--- config.mk ---
export PLATFORM = ihp-sg13g2
export DESIGN_NAME = io_requester
export DESIGN_NICKNAME = d
export VERILOG_FILES = /design/src/rtl/io_requester.sv
export SDC_FILE = /design/constraint.sdc
export NUM_CORES = 1
export LEC_CHECK = 0
export ABC_AREA = 1
export BUFFER_PORTS_ARGS = -buffer_cell sg13g2_buf_2
export CORE_UTILIZATION = 45
export DETAILED_ROUTE_END_ITERATION = 7
export PLACE_DENSITY = 0.76
export RECOVER_POWER = 50
export SYNTH_ARGS = -nofsm -noshare
export SYNTH_HDL_FRONTEND = slang
export SYNTH_SLANG_ARGS = --single-unit
--- constraint.sdc ---
create_clock -name clk -period 1.9 [get_ports clk]
set_input_delay 0.285 -clock clk [delete_from_list [all_inputs] [get_ports clk]]
set_output_delay 0.285 -clock clk [all_outputs]
set_load 0.02 [all_outputs]
--- src/rtl/io_requester.sv ---
// io_requester: single-word initiator for the IO bridge ReqW/AckW and ReqR/AckR four-phase handshakes
module io_requester #(
  parameter int DATA_WIDTH = 8,
  parameter int TIMEOUT = 255,
  parameter int CNT_WIDTH = 8
) (
  input  logic                  clk,
  input  logic                  reset_,
  input  logic                  cmd_valid_i,
  output logic                  cmd_ready_o,
  input  logic                  cmd_wr_i,
  input  logic [DATA_WIDTH-1:0] cmd_data_i,
  output logic                  done_o,
  output logic                  rsp_valid_o,
  output logic [DATA_WIDTH-1:0] rsp_data_o,
  output logic                  err_o,
  output logic                  ReqW_o,
  output logic                  ReqR_o,
  output logic [DATA_WIDTH-1:0] Data_o,
  input  logic                  AckW_i,
  input  logic                  AckR_i,
  input  logic [DATA_WIDTH-1:0] Data_i
);
  typedef enum logic [2:0] {IDLE, W_REQ, W_REL, R_REQ, R_REL, ABORT} state_t;
  state_t state, state_d;
  logic [CNT_WIDTH-1:0] cnt;
  logic wait_st, met, expired, accept;
  assign accept = (state == IDLE) && cmd_valid_i;
  assign cmd_ready_o = (state == IDLE);
  assign ReqW_o = (state == W_REQ);
  assign ReqR_o = (state == R_REQ);
  // Awaited ack condition for the current handshake phase and its timeout
  always_comb begin
    wait_st = (state == W_REQ) || (state == W_REL) || (state == R_REQ) || (state == R_REL);
    met = (state == W_REQ) ? AckW_i :
          (state == W_REL) ? !AckW_i :
          (state == R_REQ) ? AckR_i :
          (state == R_REL) ? !AckR_i : 1'b0;
    expired = wait_st && !met && (cnt == CNT_WIDTH'(TIMEOUT - 1));
  end
  // Next-state selection; a met ack advances the handshake, an expired wait aborts
  always_comb begin
    state_d = state;
    case (state)
      IDLE:    state_d = accept ? (cmd_wr_i ? W_REQ : R_REQ) : IDLE;
      W_REQ:   state_d = met ? W_REL : expired ? ABORT : W_REQ;
      W_REL:   state_d = met ? IDLE : expired ? ABORT : W_REL;
      R_REQ:   state_d = met ? R_REL : expired ? ABORT : R_REQ;
      R_REL:   state_d = met ? IDLE : expired ? ABORT : R_REL;
      ABORT:   state_d = (!AckW_i && !AckR_i) ? IDLE : ABORT;
      default: state_d = IDLE;
    endcase
  end
  // State, per-state wait counter, status pulses and data registers
  always_ff @(posedge clk or negedge reset_) begin
    if (!reset_) begin
      state       <= IDLE;
      cnt         <= '0;
      done_o      <= 1'b0;
      rsp_valid_o <= 1'b0;
      err_o       <= 1'b0;
      Data_o      <= '0;
      rsp_data_o  <= '0;
    end else begin
      state       <= state_d;
      cnt         <= (state_d != state || !wait_st) ? '0 : cnt + 1'b1;
      done_o      <= ((state == W_REL) || (state == R_REL)) && met;
      rsp_valid_o <= (state == R_REL) && met;
      err_o       <= expired;
      if (accept && cmd_wr_i) Data_o <= cmd_data_i;
      if ((state == R_REQ) && AckR_i) rsp_data_o <= Data_i;
    end
  end
endmodule
# == After elaboration in Yosys (flattened, before gate mapping) ==
# Cells that the tools add are included.
# op_classes
n_eq_ne,7
n_addsub,1
reduce_logical,18
muxes,17
# ops
cell,count
3-bit 2-to-1 mux,8
3-bit case mux with 6 select lines,1
"8-bit by 1-bit adder with 8-bit output, second input constant",1
"8-bit equality test, second input constant",1
1-bit logical AND,8
8-bit 2-to-1 mux,1
"3-bit by 2-bit equality test with 1-bit output, second input constant",2
"3-bit equality test, second input constant",2
1-bit logical OR,5
1-bit 2-to-1 mux,5
1-bit zero test,4
2-bit 2-to-1 mux,2
"3-bit by 1-bit equality test with 1-bit output, second input constant",1
3-bit zero test,1
3-bit != test,1
# totals
in_bits,22
word_cells,50
reg_bits,30
output_inout_bits,22

# == Longest topological paths before layout ==
# Gate-level depths: netlist (run 1).
# depth
ltp_word,14
ltp_mapped,13
depth_no_buf,12

# == Worst setup path before layout (run 1) ==
# No wires, ideal clock.
# synth_path
path_kind,register -> register
start,register state[0]
end,register cnt[0]
path_stages_with_launch,10
setup_slack_ns,0.683
period_less_slack_ns,1.217
arrival_ns,1.093
n_path_buf,0
required_time_ns,1.776
setup_ns,0.124
cell_sequence,dfrbpq_1 nor3_1 nand2_1 nand2_1 a21oi_2 nand3_1 nand2_1 nor2b_2 nand2_2 nor2b_1
# synth_lines
item,line_no,source
from (decl),25,"state_t state, state_d;"
from (signal assigned),65,state <= state_d;
3-bit zero test (*),-,
net cmd_ready_o,10,"output logic cmd_ready_o,"
1-bit logical AND,28,assign accept = (state == IDLE) && cmd_valid_i;
2-bit 2-to-1 mux,45,IDLE: state_d = accept ? (cmd_wr_i ? W_REQ : R_REQ) : IDLE;
3-bit case mux with 6 select lines (*),44,case (state)
3-bit != test (*),66,cnt <= (state_d != state || !wait_st) ? '0 : cnt + 1'b1;
1-bit logical OR (*),66,
8-bit 2-to-1 mux (*),66,
to (signal assigned),66,
to (decl),26,logic [CNT_WIDTH-1:0] cnt;
# The timed path passes the listed nets; every way through them passes the cells marked *.
# A chain may end at the register's enable or synchronous reset.

# == Worst setup path after layout (run 1) ==
# layout_path
start,register state[0]
end,register cnt[7]
# layout_via
elab_chain_len,14
# layout_rtl
item,line_no,source
3-bit equality test,"34, 38, 44",
1-bit 2-to-1 mux,38,(state == R_REL) ? !AckR_i : 1'b0;
1-bit 2-to-1 mux,37,(state == R_REQ) ? AckR_i :
1-bit 2-to-1 mux,36,(state == W_REL) ? !AckW_i :
1-bit 2-to-1 mux,35,met = (state == W_REQ) ? AckW_i :
1-bit zero test,39,expired = wait_st && !met && (cnt == CNT_WIDTH'(TIMEOUT - 1));
1-bit logical AND (2 in series),39,
"1-bit 2-to-1 mux, or another cell as far along",49,R_REL: state_d = met ? IDLE : expired ? ABORT : R_REL;
"3-bit 2-to-1 mux, on equally long branches",-,
3-bit case mux with 6 select lines,44,
3-bit != test,66,
1-bit logical OR (*),66,
8-bit 2-to-1 mux (*),66,
# Mark *: on every way between the ends. The rest lies on a longest branch, timed or not.

==> results of run 1 <==
-- cell families after synthesis --
family / count (synthesis)
flip-flops: 30
AO/OA/AOI/OAI: 6
multiplexers: 16
AND/OR/NAND/NOR: 66
XOR/XNOR: 6
buffers and inverters: 17
-- sequential cells by signal, summed over array words and instances, names as in the netlist --
| name | flops |
|---|---|
| err_o | 1 |
| Data_o | 8 |
| done_o | 1 |
| state | 3 |
| rsp_valid_o | 1 |
| cnt | 8 |
| rsp_data_o | 8 |
-- how the worst min path moves through the flow --
stage               slack (ns)  depth (start not counted)         to
floorplan                 0.32                          2     cnt[0]
global placement          0.31                          1  Data_o[2]
detailed placement        0.31                          1  Data_o[5]
CTS                       0.26                          2  Data_o[5]
global route              0.25                          2  Data_o[1]
finish                    0.27                          2  Data_o[4]
-- routing by layer --
layer   track usage  vias to the layer above  share of wire
Metal1            -                      596              -
Metal2        0.159                      522           0.55
Metal3       0.0835                       17           0.44
Metal4            0                        0          0.014
Metal5            0                        -              0
-- cell usage in the layout, fill, tap and decap left out, drive strengths merged --
master	n
and3	1
inv	16
nor2	11
xor2	3
nand4	1
xnor2	3
mux2	16
nor3	5
nand3	11
nand2	25
nand2b	2
nor2b	9
dfrbpq	30
nand3b	1
o21ai	1
a21oi	5
buf	59
-- final cells by class --
class / instances / area [µm²]
clock buffers: 9 / 131
clock inverters: 2 / 10.9
fillers: 304 / 2310
inverters: 14 / 88.9
multi-input cells: 94 / 1020
flip-flops and latches: 30 / 1470
repair buffers: 50 / 419
-- worst max-delay path, cell delays in order (launching register included) --
cell and delay, ns:
dfrbpq_1 0.29, nor2_1 0.15, nand3_1 0.09, nand2_1 0.10, nor2_2 0.14, nand3_1 0.12
a21oi_1 0.09, nand2_1 0.08, nor2b_2 0.07, nand2_2 0.12, nor2b_1 0.09
-- power by group --
part	total [mW]	internal [mW]	switching, mW
clock	0.322	0.176	0.146
sequential	1.25	1.16	0.0911
combinational	0.781	0.341	0.440
total	2.35	1.68	0.677
-- through the flow --
stage / instances / hold slack [ns] / total power [mW] / utilization
2_1_floorplan: 141 / 0.322 / 1.80 / -
3_3_place_gp: 188 / 0.309 / 2.04 / 0.554
3_5_place_dp: 188 / 0.309 / 2.06 / 0.554
4_1_cts: 199 / 0.263 / 2.39 / 0.580
5_1_grt: 199 / 0.245 / 2.49 / 0.576
6_report: 199 / 0.271 / 2.35 / 0.576
==> results.json, run 1 <==
{
  "wirelength_metal2_um": 2600,
  "rr_worst_depth": 10,
  "cp-end-kind": "flip-flop",
  "fin_ws_ns": 0.440,
  "synth-seq-cells": 30,
  "crit_required_ns": 1.98,
  "synth_top_area_share": 0.559,
  "chipWidth_um": 111,
  "drv_fanout": 0,
  "cts_tree": "done",
  "yosys_warnings": 1,
  "min-delay-start": "cmd_data_i[4]",
  "grt_max_degree": 9,
  "synth_cells": 141,
  "final_area_um2": 3140,
  "drcViolationCount": 0,
  "dieHeight_um": 111,
  "path_max_fanout": 8,
  "dr_wl_metal3_um": 2090,
  "routed_wirelength_um": 4760,
  "synth_xor_area_frac": 0.0331,
  "numCtsBuffers": 9,
  "drv_slew": 0,
  "syn_nets": 163,
  "antenna_found_initial": 0,
  "core-area_um2": 5450,
  "root_buffer": "buf_4",
  "r2r_setup_slack_ns": 0.44,
  "max_freq_ghz": 0.685,
  "place_congestion": 0.530,
  "drt_iter0_drc": 99,
  "yosys_most_used_dff": "dfrbpq_1",
  "io_buffers": 43,
  "htreeDepth": 3,
  "finalSetupViolations": 0,
  "gr-usage-all-layers": 0.0582,
  "arrival_ns": 1.54,
  "status": "completed",
  "die-area_um2": 12400,
  "cellLeakagePower_nw": 160,
  "vias_per_cell": 5.70,
  "ant_nets": 0,
  "postCtsSetupBuffers": 0,
  "clk_path_buf_depth": 2,
  "rsz0062_at_grt": "false",
  "ios": 44,
  "clk_pin_slew_ns": 0.04,
  "min_path_type": "input port to flip-flop",
  "synth_most_common_cell": "dfrbpq_1",
  "peakVddDrop_uv": 12700,
  "final_hold_viol_count": 0,
  "fin_crit_sh": 0.769,
  "hpwl_um": 3840,
  "max_slew_margin": 0.911,
  "num_rows": 19,
  "grt_first_pass_wirelength_um": 7750,
  "synth-compound-area-share": 0.0228,
  "drv_cap": 0,
  "syn_area_um2": 2630,
  "taps": 0,
  "critPathCapture": "cnt[7]",
  "grt.overflow.total": 0,
  "routed-wl-metal4_um": 65,
  "worst_pin_slew_ns": 0.222,
  "min_period_ns": 1.46,
  "start_kind": "flip-flop",
  "start_util": 0.483,
  "yosysSeqAreaShare": 0.559,
  "ys_types": 24,
  "antenna_cells": 0,
  "worstSetupPathType": "flip-flop to flip-flop",
  "placed_cell_area_um2": 3020,
  "dr.pass1.iters": 4,
  "netlist_top_cells_area": "dfrbpq_1 (56%), mux2_2 (6.1%), nand2_1 (6.1%)",
  "synth.top_cells.by_count": "dfrbpq_1 (30), nand2_1 (22), inv_1 (13)",
  "crit_start": "state[0]",
  "avgRoutedWirePerCell_um": 23.9,
  "nets": 221,
  "synthSimpleGateAreaFrac": 0.215,
  "clock-sinks": 30,
  "synth_comb_area_leader": "simple AND/OR/NAND/NOR gates",
  "drive_above_1_share": 0.281,
  "finClkSkew_ns": 0.00333,
  "setup_tns_ns": 0,
  "grt_pass1_vias": 1202,
  "synthMuxAreaShare": 0.116,
  "dr_total_vias": 1135,
  "hold_buffers": 0,
  "clk_latency_ns": 0.21,
  "syn_avg_cell_area_um2": 18.6,
  "cts-resized-gates": 0,
  "yosysTopAreaCell": "dfrbpq_1",
  "p_per_area_nw_per_um2": 751,
  "r2r-end": "cnt[7]",
  "syn2layout_area_growth_pct": 19.3,
  "rr_startpoint": "state[0]",
  "pre_cts_ws_ns": 0.475
}
(Power assumes the default switching activity.)
==> run 2, diff against run 1 <==
==> constraint.sdc (replaced) <==
create_clock -name clk -period 1.5 [get_ports clk]
set_input_delay 0.225 -clock clk [delete_from_list [all_inputs] [get_ports clk]]
set_output_delay 0.225 -clock clk [all_outputs]
set_load 0.02 [all_outputs]
==> results.json, run 2 (synthesis gave the netlist of run 1 again) <==
{
  "status": "completed",
  "reg_top3": "Data_o (8), cnt (8), rsp_data_o (8)",
  "clk_latency_ns": 0.21,
  "taps": 0,
  "drv_cap": 0,
  "antenna_found_initial": 0,
  "min_path_type": "input port to flip-flop",
  "final_cell_mix": "buf_2 (34), dfrbpq_1 (27), nand2_1 (22)",
  "root_buffer": "buf_4",
  "nets": 224,
  "numCtsBuffers": 9,
  "io_buffers": 43,
  "ant_nets": 0,
  "peakVddDrop_uv": 7580,
  "gr-usage-all-layers": 0.0629,
  "place_congestion": 0.508,
  "path_max_fanout": 8,
  "routed-wl-metal4_um": 146,
  "mostFrequentLayoutCell": "buf_2",
  "crit_required_ns": 1.59,
  "drv_fanout": 0,
  "holdWs_ns": 0.212,
  "core-area_um2": 5450,
  "max_slew_margin": 0.904,
  "dr.pass1.iters": 4,
  "cts_tree": "done",
  "dieHeight_um": 111,
  "grt_first_pass_wirelength_um": 8260,
  "start_util": 0.483,
  "avgRoutedWirePerCell_um": 24.9,
  "drt_iter0_drc": 84,
  "clk_pin_slew_ns": 0.04,
  "dr_wl_metal3_um": 2150,
  "min_period_ns": 1.31,
  "grt.overflow.total": 0,
  "worstSetupPathType": "flip-flop to flip-flop",
  "drive_above_1_share": 0.317,
  "drv_slew": 0,
  "clock-sinks": 30,
  "hold_buffers": 0,
  "clk_path_buf_depth": 2,
  "htreeDepth": 3,
  "die-area_um2": 12400,
  "vias_per_cell": 5.67,
  "start_kind": "flip-flop",
  "setup_tns_ns": 0,
  "grt_pass1_vias": 1252,
  "final_hold_viol_count": 0,
  "dr_total_vias": 1146,
  "p_per_area_nw_per_um2": 956,
  "cellLeakagePower_nw": 161,
  "rsz0062_at_grt": "false",
  "arrival_ns": 1.39,
  "chipWidth_um": 111,
  "fin_crit_sh": 0.871,
  "finalSetupViolations": 0,
  "max_freq_ghz": 0.766,
  "syn2layout_area_growth_pct": 20.7,
  "antenna_cells": 0,
  "hpwl_um": 4000,
  "worst_pin_slew_ns": 0.241,
  "cp-end-kind": "flip-flop",
  "routed_wirelength_um": 5040,
  "num_rows": 19,
  "drcViolationCount": 0,
  "grt_max_degree": 9,
  "finClkSkew_ns": 0.00320,
  "ios": 44,
  "wirelength_metal2_um": 2750
}
-- run 2: final timing paths --
| path | startpoint | endpoint | depth (start not counted) | slack [ns] |
|---|---|---|---|---|
| max in group asynchronous | reset_ | Data_o[3] | 2 | 0.93 |
| min in group asynchronous | reset_ | rsp_valid_o | 1 | 0.28 |
| worst min register to register | Data_o[4] | Data_o[4] | 1 | 0.32 |
| worst max-delay path | state[1] | cnt[4] | 11 | 0.19 |
| worst max register to register | state[1] | cnt[4] | 11 | 0.19 |
| worst min-delay path | cmd_data_i[4] | Data_o[4] | 2 | 0.21 |
-- run 2: what timing repair did --
item	CTS	global route
endpoints found under the setup margin	0	8
gates resized for setup	0	5
hold endpoints to repair	0	0
setup buffers	0	2
-- run 2: final cells by class --
| type | count | area (µm²) |
|---|---|---|
| clock buffers | 9 | 131 |
| flip-flops and latches | 30 | 1480 |
| fillers | 292 | 2270 |
| multi-input cells | 94 | 1020 |
| clock inverters | 2 | 10.9 |
| repair buffers | 53 | 446 |
| inverters | 14 | 90.7 |
-- run 2: routing by layer --
layer   track usage  up-vias  share of wire
Metal4      0.00156        0          0.029
Metal5            0        -              0
Metal3       0.0920       26           0.43
Metal2        0.168      519           0.54
Metal1            -      601              -
-- run 2: through the flow --
stage | util | area [µm²] | std cells | worst slack, ns | power (mW)
final | 0.583 | 3170 | 202 | 0.194 | 3.03
after global routing | 0.583 | 3170 | 202 | 0.00944 | 3.21
after floorplan | - | 2630 | 141 | 0.283 | 2.28
after global placement | 0.555 | 3020 | 189 | 0.213 | 2.59
after detailed placement | 0.555 | 3020 | 189 | 0.150 | 2.63
after CTS | 0.581 | 3160 | 200 | 0.116 | 3.05
-- run 2: critical path: stages, from the launching register on --
cell      delay, ns
dfrbpq_2       0.22
inv_2          0.07
nor2_1         0.05
nand3_1        0.05
nand2_1        0.09
nor2_2         0.15
nand3b_1       0.16
nand3_1        0.07
nand2_1        0.06
nor2b_2        0.06
nand2_2        0.11
nor2b_1        0.08
-- run 2: where the power goes --
part / internal (mW) / switching [mW] / total, mW
sequential: 1.48 / 0.124 / 1.60
clock: 0.223 / 0.179 / 0.402
combinational: 0.455 / 0.576 / 1.03
